$ cat src/rtl/uart_tx_fifo.sv
// uart_tx_fifo: FIFO-buffered UART transmitter (1 start, 8 data LSB first, 1 stop) fed by CPU stores.
// Define UART_TX_PARITY_EN to insert an even-parity bit before the stop bit (11-bit frame).
module uart_tx_fifo #(
  parameter int BAUD_DIV   = 868,
  parameter int FIFO_DEPTH = 16,
  parameter int ADDR_W     = 4
) (
  input  logic            sysclk,
  input  logic            cpu_reset,
  input  logic            wr_i,
  input  logic [7:0]      data_i,
  output logic            full_o,
  output logic            empty_o,
  output logic [ADDR_W:0] count_o,
  output logic            busy_o,
  output logic [7:0]      drop_cnt_o,
  output logic            uart_tx_o
);

  localparam int CNT_W = $clog2(BAUD_DIV);
  localparam logic [CNT_W-1:0] BAUD_LAST = CNT_W'(BAUD_DIV - 1);
  localparam logic [ADDR_W:0]  DEPTH     = (ADDR_W + 1)'(FIFO_DEPTH);

  // state  | meaning
  // IDLE   | line high, waiting for a queued byte
  // START  | start bit (low)
  // DATA   | eight data bits, LSB first
  // PARITY | even parity bit (parity build only)
  // STOP   | stop bit (high); may chain straight into the next START
`ifdef UART_TX_PARITY_EN
  typedef enum logic [2:0] {IDLE, START, DATA, PARITY, STOP} state_t;
`else
  typedef enum logic [1:0] {IDLE, START, DATA, STOP} state_t;
`endif

  state_t              state, state_n;
  logic [7:0]          mem [FIFO_DEPTH];
  logic [ADDR_W-1:0]   wr_ptr, rd_ptr;
  logic [ADDR_W:0]     count_n;
  logic [CNT_W-1:0]    baud_cnt;
  logic [2:0]          bit_idx;
  logic [7:0]          shift;
  logic                push, pop, bit_end, tx_n;

  assign bit_end = (baud_cnt == BAUD_LAST);

  // A write while full is dropped even if the FSM pops on the same edge.
  always_comb begin
    push    = wr_i && !full_o;
    count_n = count_o + (ADDR_W + 1)'(push) - (ADDR_W + 1)'(pop);
  end

  always_comb begin
    state_n = state;
    pop     = 1'b0;
    tx_n    = 1'b1;
    case (state)
      IDLE: begin
        if (!empty_o) begin
          pop     = 1'b1;
          state_n = START;
        end
      end
      START: begin
        tx_n = 1'b0;
        if (bit_end) state_n = DATA;
      end
      DATA: begin
        tx_n = shift[bit_idx];
        if (bit_end && bit_idx == 3'd7) begin
`ifdef UART_TX_PARITY_EN
          state_n = PARITY;
`else
          state_n = STOP;
`endif
        end
      end
`ifdef UART_TX_PARITY_EN
      PARITY: begin
        tx_n = ^shift;
        if (bit_end) state_n = STOP;
      end
`endif
      STOP: begin
        if (bit_end) begin
          if (!empty_o) begin
            pop     = 1'b1;
            state_n = START;
          end else begin
            state_n = IDLE;
          end
        end
      end
      default: state_n = IDLE;
    endcase
  end

  always_ff @(posedge sysclk) begin
    if (push && !cpu_reset) mem[wr_ptr] <= data_i;
  end

  // Line and busy are registered from the current state, so both trail the FSM by one cycle.
  always_ff @(posedge sysclk) begin
    if (cpu_reset) begin
      state      <= IDLE;
      wr_ptr     <= '0;
      rd_ptr     <= '0;
      count_o    <= '0;
      empty_o    <= 1'b1;
      full_o     <= 1'b0;
      busy_o     <= 1'b0;
      drop_cnt_o <= 8'd0;
      uart_tx_o  <= 1'b1;
      baud_cnt   <= '0;
      bit_idx    <= 3'd0;
      shift      <= 8'd0;
    end else begin
      state     <= state_n;
      uart_tx_o <= tx_n;
      busy_o    <= (state != IDLE);
      count_o   <= count_n;
      empty_o   <= (count_n == '0);
      full_o    <= (count_n == DEPTH);
      if (push) wr_ptr <= wr_ptr + ADDR_W'(1);
      if (pop) begin
        shift  <= mem[rd_ptr];
        rd_ptr <= rd_ptr + ADDR_W'(1);
      end
      if (wr_i && full_o && drop_cnt_o != 8'hFF) drop_cnt_o <= drop_cnt_o + 8'd1;
      if (state == IDLE || bit_end) baud_cnt <= '0;
      else                          baud_cnt <= baud_cnt + CNT_W'(1);
      if (state != DATA)   bit_idx <= 3'd0;
      else if (bit_end)    bit_idx <= bit_idx + 3'd1;
    end
  end

endmodule

$ cat config.mk
export PLATFORM = ihp-sg13g2
export DESIGN_NAME = uart_tx_fifo
export DESIGN_NICKNAME = d
export VERILOG_FILES = /design/src/rtl/uart_tx_fifo.sv
export SDC_FILE = /design/constraint.sdc
export NUM_CORES = 1
export LEC_CHECK = 0
export BUFFER_PORTS_ARGS = -buffer_cell sg13g2_buf_4
export CORE_MARGIN = 25
export CORE_UTILIZATION = 43
export DETAILED_ROUTE_END_ITERATION = 10
export GPL_TIMING_DRIVEN = 1
export MAX_ROUTING_LAYER = Metal4
export PLACE_DENSITY = 0.58
export SLEW_MARGIN = 20
export SYNTH_ARGS = -nofsm -noshare
export SYNTH_HDL_FRONTEND = slang
export SYNTH_SLANG_ARGS = --single-unit
export TNS_END_PERCENT = 5
$ cat constraint.sdc
create_clock -name sysclk -period 1.8 [get_ports sysclk]
set_clock_uncertainty 0.2 [all_clocks]
set_input_delay 0.09 -clock sysclk [delete_from_list [all_inputs] [get_ports sysclk]]
set_output_delay 0.09 -clock sysclk [all_outputs]
set_load 0.03 [all_outputs]
== Word-level counts from Yosys, hierarchy flattened ==
Memory sizes are Yosys's and may differ from the RTL's. A register that Yosys moved wholly into a read port is not among the register bits.
Index checks and enable logic that the tools add are counted.
Storage, ports and cells
  output and inout port bits: 17
  input bits: 11
  register bits after elaboration: 40
  memories kept: 1
  memory bits (writable): 128
Memories
  mem: depth 16, bits a word 8, read ports 1, clocked after memory_dff 1, wr ports 1, RTL line 37  | logic [7:0] mem [FIFO_DEPTH];
Operators by class
  reductions and logical operators: 14
  equality and inequality tests: 12
  $add $sub $neg: 7
  mux-type cells: 14
  $lt $le $gt $ge: 1
Operator list (count)
  adder 10 x 1 -> 10 bit (second input constant): 1
  == test 10 bit (second input constant): 1
  != test 2 bit (second input constant): 5
  adder 4 x 1 -> 4 bit (second input constant): 2
  adder 8 x 1 -> 8 bit (second input constant): 1
  2-to-1 mux 2 bit: 4
  != test 8 bit (second input constant): 1
  case mux 2 bit (4 select lines): 1
  2-to-1 mux 1 bit: 6
  adder 5 x 1 -> 5 bit: 1
  == test 5 bit (second input constant): 1
  logical AND 1 bit: 5
  zero test 5 bit: 1
  subtractor 5 x 1 -> 5 bit: 1
  == test 2 bit (second input constant): 2
  less-than comparator 3 x 4 -> 1 bit (second input constant): 1
  case mux 1 bit (2 select lines): 2
  AND reduction 4 bit: 1
  OR reduction 2 bit: 2
  adder 3 x 1 -> 3 bit (second input constant): 1
  binary-select mux 1 bit (select 3 bit): 1
  == test 3 bit (second input constant): 1
  == test 2 x 1 -> 1 bit (second input constant): 1
  zero test 1 bit: 2
  other kinds (3): 3

== Longest topological paths before layout ==
Gate-level depths: netlist of run 1.
  word-level depth: 5
  depth in mapped cells: 8
  depth with buffers taken out: 5

== Least setup slack after synthesis of run 1 ==
No wires, ideal clock.
  path kind: register to register
  from: register baud_cnt[0]
  to: register count_o[2]
  setup slack: 0.243 ns
  clock period less this slack: 1.557 ns
  buffers on the path: 2
  arrival time: 1.235 ns
  stages on the path, launching flop included: 8
  cell sequence: dfrbpq_1 -> buf_8 -> nand4_1 -> nor4_2 -> a21oi_2 -> buf_8 -> mux2_1 -> mux2_1
On the way
  cells in the longest elaborated chain, start to end: 4
RTL lines
  start, declared: RTL line 40  | logic [CNT_W-1:0] baud_cnt;
  start signal, assigned: RTL line 131  | else baud_cnt <= baud_cnt + CNT_W'(1);
  == test 10 bit: RTL line 45  | assign bit_end = (baud_cnt == BAUD_LAST);
  2-to-1 mux 1 bit: RTL line 85  | if (bit_end) begin
  case mux 1 bit (2 select lines): RTL line 57  | case (state)
  subtractor 5 x 1 -> 5 bit: RTL line 50  | count_n = count_o + (ADDR_W + 1)'(push) - (ADDR_W + 1)'(pop);
  end signal, assigned: RTL line 121  | count_o <= count_n;
  end, declared: RTL line 14  | output logic [ADDR_W:0] count_o,
No other way between the ends.
A chain may end at the register's enable or synchronous reset.

== Worst setup path in the final report of run 1 ==
  from: register baud_cnt[5]
  to: register shift[1], read port of mem
On the way
  cells in the longest elaborated chain, start to end: 3
RTL lines
  == test 10 bit: RTL line 45
  2-to-1 mux 1 bit: RTL line 85
  case mux 1 bit (2 select lines): RTL line 57
  end, declared: RTL line 42  | logic [7:0] shift;
No other way between the ends.

==> results of run 1 <==
[cells in the mapped netlist, types with 5 or more instances]
cell type    n
dfrbpq_1   176
mux2_1     140
buf_1       59
nor2_1      43
mux4_1      34
nand2_1     29
nand3_1     18
a22oi_1     17
a21oi_1     15
xnor2_1     15
nand2b_1    14
inv_1       12
nor2b_1     12
nor3_1      12
nand4_1      9
xor2_1       9
a21o_1       8
o21ai_1      7
nor4_1       5
[path summary, 6_finish.rpt]
kind,startpoint,end,slack [ps],depth (start not counted)
setup / recovery,baud_cnt[5]$_SDFF_PP0_,shift[1]$_SDFFE_PP0P_,200,7
hold / removal,cpu_reset,wr_ptr[3]$_SDFFE_PP0P_,60,3
hold reg to reg,shift[5]$_SDFFE_PP0P_,shift[5]$_SDFFE_PP0P_,100,2
setup reg to reg,baud_cnt[5]$_SDFF_PP0_,shift[1]$_SDFFE_PP0P_,200,7
[flip-flops by register name, summed over array words and instances (netlist names)]
name        count
rd_ptr          4
uart_tx_o       1
drop_cnt_o      8
empty_o         1
baud_cnt       10
busy_o          1
full_o          1
state           2
bit_idx         3
wr_ptr          4
shift           8
count_o         5
mem           128
[cell usage in the layout (no fill, tap or decap), types with 13 or more instances in the layout]
cell,instances
dfrbpq_1,176
tiehi,176
mux2_1,140
buf_1,49
nor2_1,43
buf_8,36
mux4_1,34
nand2_1,29
inv_1,28
buf_4,28
nand3_1,18
a22oi_1,17
buf_16,16
xnor2_1,15
a21oi_1,15
nand2b_1,13
[metal layers]
layer	track usage, %	routed length, um	part of all wire [%]
Metal2	15.3	13900	54
Metal5	-	0	0
Metal4	0	362	1.4
Metal3	9.87	11400	44
[power by group through the flow]
stage          combinational (mW)  clock [mW]  sequential, mW
2_1_floorplan                1.51           0            6.08
3_3_place_gp                 1.84           0            6.12
3_5_place_dp                 1.86           0            6.13
4_1_cts                      1.89        4.01            6.08
5_1_grt                      2.01        4.19            6.11
6_report                     1.88        3.95            6.08
[worst reg2reg max path, stage by stage (launching register included)]
cell      delay [ps]
dfrbpq_1         220
nand4_1          150
nor4_2           220
a21oi_2          160
buf_4            130
buf_1            130
a21o_1           130
a21oi_1          110
[timing repair]
action,4_1_cts,5_1_grt
endpoints found under the hold margin,149,0
setup buffers,0,0
resized for setup,0,2
endpoints found under the setup margin,0,8
hold buffers,10,0
[logic make-up (layout without fill, tap and decap cells)]
logic type,Yosys count,in the layout,synth area share (%)
XOR/XNOR,24,24,2.29
multiplexers,174,174,25.2
buffers and inverters,78,178,3.98
other,1,176,0.0477
AND/OR/NAND/NOR,152,152,8.57
flip-flops,176,176,56.6
AO/OA/AOI/OAI,48,48,3.29
[metrics by stage]
step / instance area (um2) / std cells
floorplan: 16500 / 828
global placement: 16900 / 853
detailed placement: 16900 / 853
CTS: 18600 / 928
global route: 18600 / 928
finish: 18600 / 928
[final cells by class]
type / count / share of cell area [%]
Multi-Input combinational cell: 398 / 32.1
Sequential cell: 176 / 46.2
Timing Repair Buffer: 101 / 5.88
Tie cell: 176 / 6.85
Inverter: 12 / 0.350
Clock inverter: 16 / 0.467
Clock buffer: 49 / 8.07
==> metrics.txt, run 1 <==
Worst EP required 1830 ps; Max clock buf depth 3; synth-to-layout area growth 22.5%; unrepaired setup endpoints after global routing false; CTS buffer count 49; Pint 9.70 mW; Max FO, Critical Path 8; die span in x 238 um; Worst Slack Setup Final roughly 200 ps; dpl ws 207 ps; PD cells between 600 and 700 nW/um2; Clk Latency, worst-skew pair 380 ps; TritonCTS clock tree built; status finished with violations; endpoints failing hold 0; Cell Area, Synth 15200 um2; cell count after synthesis 653; Sink Count between 150 and 200; vias in the first global route roughly 5800; initial detailed-routing violation count 265; Clk pwr share about a third; Max-cap violations 0; Max Clock Freq 626 MHz; sequential share of power 51.1%; total number of vias between 5000 and 6000; Yosys top cell area share 56.6%; total wire length 25700 um; CP endpoint kind register; slowest stage cell, crit path dfrbpq_1; footprint of the multi-input gates 5990 um2; min cycle time layout around 1600 ps; tap cells 0; setup violators final 0; cell row count 49; synth warn 1; IR drop worst, VDD 0.0162 V; Top delay family on crit path compound AO/OA/AOI/OAI gates; Starting Density 43.8%; critical setup path kind register to register; Core Footprint 34800 um2; utilization after layout 53.6%; GRT Overall Usage approximately 8.5%; max_slew headroom 85.5%; number of fill cells in the layout 1867; critical-path cell list nand4_1 > nor4_2 > a21oi_2 > buf_4 > buf_1 > a21o_1 > a21oi_1; Netlist cell types 29; wire length per cell 27.7 um; final net count roughly 930; failing checks max-fanout violations; CTS Root Cell buf_8; H-tree depth 5; Worst setup SP type register; hpwl dp between 15000 and 20000 um; antenna violations before repair 0; Combinational Power Share roughly 16%; register area 8620 um2; I/O Pins 28; Worst-Margin Slew 363 ps; Net Sw Power 2.20 mW; clock slew seen by the registers of the worst setup and hold paths 30 ps; pins over their fanout limit 1; Leak Pwr 1120 nW; Most used DFF post-synth dfrbpq_1; Yosys reg bits 176; first-pass GRT wire length 40700 um; DRC viols 0; ANT cells 0; Pre-Repair DR Iteration Count 4; largest net degree at the start of global routing 17; worst path arrival time around 1600 ps; routability cong. 0.601; ANT nets after route 0; Pins Over Slew Limit 0; TNS Setup 0 ps; Hold Slack ~56 ps; Final period util 88.8%; Sw Share 18.5%; DIE HEIGHT 238 um; PortBufs 27; total gr overflow 0; DIE AREA around 57000 um2; Buf+Inv Stages, Crit Path 2; crit-path max cell delay 220 ps; share of layout cells above drive strength 1 10.1%; synth top area cells dfrbpq_1 57%, mux2_1 17%, mux4_1 8.5%; area leader, netlist dfrbpq_1; Synth Area per Inst around 23 um2; DR vias/cell 5.67; register area share after synthesis 56.6%; Tot Pwr between 10 and 15 mW; Hold Crit Class primary input to register
Power figures use the tool's default switching activity.
==> inputs of run 2 (changes only) <==
clock period = 1.9 ns   (was 1.8 ns; I/O delays follow)
==> run 2 against run 1 <==
The flow still finishes with violations (max-fanout violations). Sequential share of layout area barely moved. Utilization barely moved. Clock-buffer cell count did not move. First-iteration DRC count fell by 4.5%. Critical path type unchanged.
==> metrics.txt, run 2 (synthesized netlist as in run 1, its figures left out) <==
DIE HEIGHT 238 um (unchanged); Largest Register mem (unchanged); worst path arrival time 1690 ps (was 1620 ps); most frequent cells in the layout 176 x dfrbpq_1, 176 x tiehi, 140 x mux2_1, 54 x buf_1, 43 x nor2_1 (was 176 x dfrbpq_1, 176 x tiehi, 140 x mux2_1, 49 x buf_1, 43 x nor2_1); CTS Root Cell buf_8 (unchanged); Clk Latency, worst-skew pair 370 ps (was 380 ps); antenna violations before repair 0 (unchanged); Leak Pwr 1130 nW (was 1120 nW); H-tree depth 5 (unchanged); vias in the first global route 5929 (was 5759); pins over their fanout limit 1 (unchanged); Starting Density 43.8% (unchanged); PortBufs 27 (unchanged); critical setup path kind register to register (unchanged); largest net degree at the start of global routing 17 (unchanged); total number of vias 5302 (was 5262); Max-cap violations 0 (unchanged); Combinational Power Share 15.8% (about the same); Crit Reg-Reg Endpoint mem[3][6]$_DFFE_PP_ (was shift[1]$_SDFFE_PP0P_); die span in x 238 um (unchanged); final net count 925 (unchanged); total gr overflow 0 (unchanged); CTS buffer count 49 (unchanged); max reg flops 128 (unchanged); cell row count 49 (unchanged); Cell Area, Placed 16900 um2 (about the same); DR vias/cell 5.71 (was 5.67); GRT Overall Usage 8.55% (was 8.50%); sequential share of power 51.2% (was 51.1%); share of layout cells above drive strength 1 9.48% (was 10.1%); routability cong. 0.601 (about the same); crit-path max cell delay 280 ps (was 220 ps); Largest regs mem: 128 flops, baud_cnt: 10 flops (unchanged); I/O Pins 28 (unchanged); IR drop worst, VDD 0.00491 V (was 0.0162 V); Max clock buf depth 3 (unchanged); TNS Setup 0 ps (unchanged); footprint of the multi-input gates 5990 um2 (about the same); Pre-Repair DR Iteration Count 4 (unchanged); DIE AREA 56700 um2 (unchanged); failing checks max-fanout violations (unchanged); number of fill cells in the layout 1822 (was 1867); max_slew headroom 83.7% (was 85.5%); min cycle time layout 1640 ps (was 1600 ps); total wire length 25700 um (about the same); DRC viols 0 (unchanged); clock slew seen by the registers of the worst setup and hold paths 30 ps (about the same); finished layout cell area 18700 um2 (was 18600 um2); unrepaired setup endpoints after global routing false (unchanged); hold path cells 2 (was 3); status finished with violations (unchanged); Worst R2R Path Depth 6 (was 7); RR Startpoint full_o$_SDFF_PP0_ (was baud_cnt[5]$_SDFF_PP0_); wire length per cell 27.6 um (was 27.7 um); Max FO, Critical Path 8 (unchanged); Final period util 86.2% (was 88.8%); first-pass GRT wire length 41100 um (was 40700 um); hpwl dp 18900 um (was 18800 um); Clk pwr share 33.0% (was 33.2%); Layout Cells excl Fill 928 (unchanged); hold wc startpoint shift[7]$_SDFFE_PP0P_ (was cpu_reset); Pint 9.20 mW (was 9.70 mW); setup violators final 0 (unchanged); register area 8620 um2 (unchanged); Core Footprint 34800 um2 (unchanged); Hold Crit Class register to register (was primary input to register); slowest stage cell, crit path buf_1 (was dfrbpq_1); tap cells 0 (unchanged); Sink Count 176 (unchanged); Placed Instances 853 (unchanged); ANT nets after route 0 (unchanged); PD cells 604 nW/um2 (was 638 nW/um2); Buf+Inv Stages, Crit Path 1 (was 2); synth-to-layout area growth 22.5% (about the same); TritonCTS clock tree built (unchanged); CP endpoint kind register (unchanged); Net Sw Power 2.07 mW (was 2.20 mW); endpoints failing hold 0 (unchanged); Min-Delay Endpoint shift[7]$_SDFFE_PP0P_ (was wr_ptr[3]$_SDFFE_PP0P_); Worst-Margin Slew 409 ps (was 363 ps); Worst setup SP type register (unchanged); Max Clock Freq 611 MHz (was 626 MHz); initial detailed-routing violation count 253 (was 265); Worst EP required 1950 ps (was 1830 ps); Sw Share 18.4% (was 18.5%); utilization after layout 53.7% (was 53.6%); ANT cells 0 (unchanged); Tot Pwr 11.3 mW (was 11.9 mW); Top delay family on crit path simple AND/OR/NAND/NOR gates (was compound AO/OA/AOI/OAI gates); Pins Over Slew Limit 0 (unchanged); critical-path cell list nand2b_1 > nor2_1 > nand3_1 > nor2b_1 > buf_1 > mux2_1 (was nand4_1 > nor4_2 > a21oi_2 > buf_4 > buf_1 > a21o_1 > a21oi_1); FF-to-FF setup slack 260 ps (was 200 ps)
## run 2: cell count changes in the layout (fill, tap and decap cells not counted)
cell,delta
buf_4,+1
nand2b_1,+1
buf_1,+5
nand2b_2,-1
buf_8,+1
buf_2,-7
## run 2: worst max path at each step
stage,from,end,cells past startpoint
floorplan,baud_cnt[0]$_SDFF_PP0_,count_o[2]$_SDFF_PP0_,7
global placement,full_o$_SDFF_PP0_,mem[3][2]$_DFFE_PP_,6
detailed placement,full_o$_SDFF_PP0_,mem[3][0]$_DFFE_PP_,6
CTS,full_o$_SDFF_PP0_,mem[3][0]$_DFFE_PP_,6
global route,full_o$_SDFF_PP0_,mem[3][3]$_DFFE_PP_,6
finish,full_o$_SDFF_PP0_,mem[3][6]$_DFFE_PP_,6
## run 2: worst reg2reg max path, delay by kind of cell (launching register included)
family	cells	stage delay, ps
and+or+nand+nor	4	620
muxes	1	230
buffers and inverters	1	280
DFF	1	200
## run 2: routing by layer
layer	up-vias	routed length [um]	global-route usage, %
Metal2	2389	13700	15.2
Metal1	2850	-	-
Metal3	63	11500	10.0
Metal4	0	401	0
Metal5	-	0	-
## run 2: timing repair
item	in CTS	in global routing
gates resized for setup	0	0
setup buffers	0	0
hold buffers	10	0
hold endpoints to repair	123	0
## run 2: through the flow
stage | hold slack (ps) | setup WS [ps]
after floorplan | 72.7 | 343
after global placement | 89.3 | 268
after detailed placement | 91.6 | 264
after CTS | 89.1 | 241
after global routing | 85.0 | 127
final | 96.2 | 263
## run 2: layout make-up
cell class,count,area share (%)
multi-input combinational,398,32.1
timing repair buffer,101,5.93
clock buffer,49,8.06
inverter,12,0.350
tie,176,6.85
sequential,176,46.2
clock inverter,16,0.467
## run 2: power by group through the flow
stage                     Combinational (mW)  Sequential [mW]  Clock, mW
final                                   1.78             5.78       3.72
after global routing                    1.91             5.81       3.95
after CTS                               1.79             5.78       3.78
after detailed placement                1.77             5.82          0
after global placement                  1.76             5.81          0
after floorplan                         1.43             5.76          0
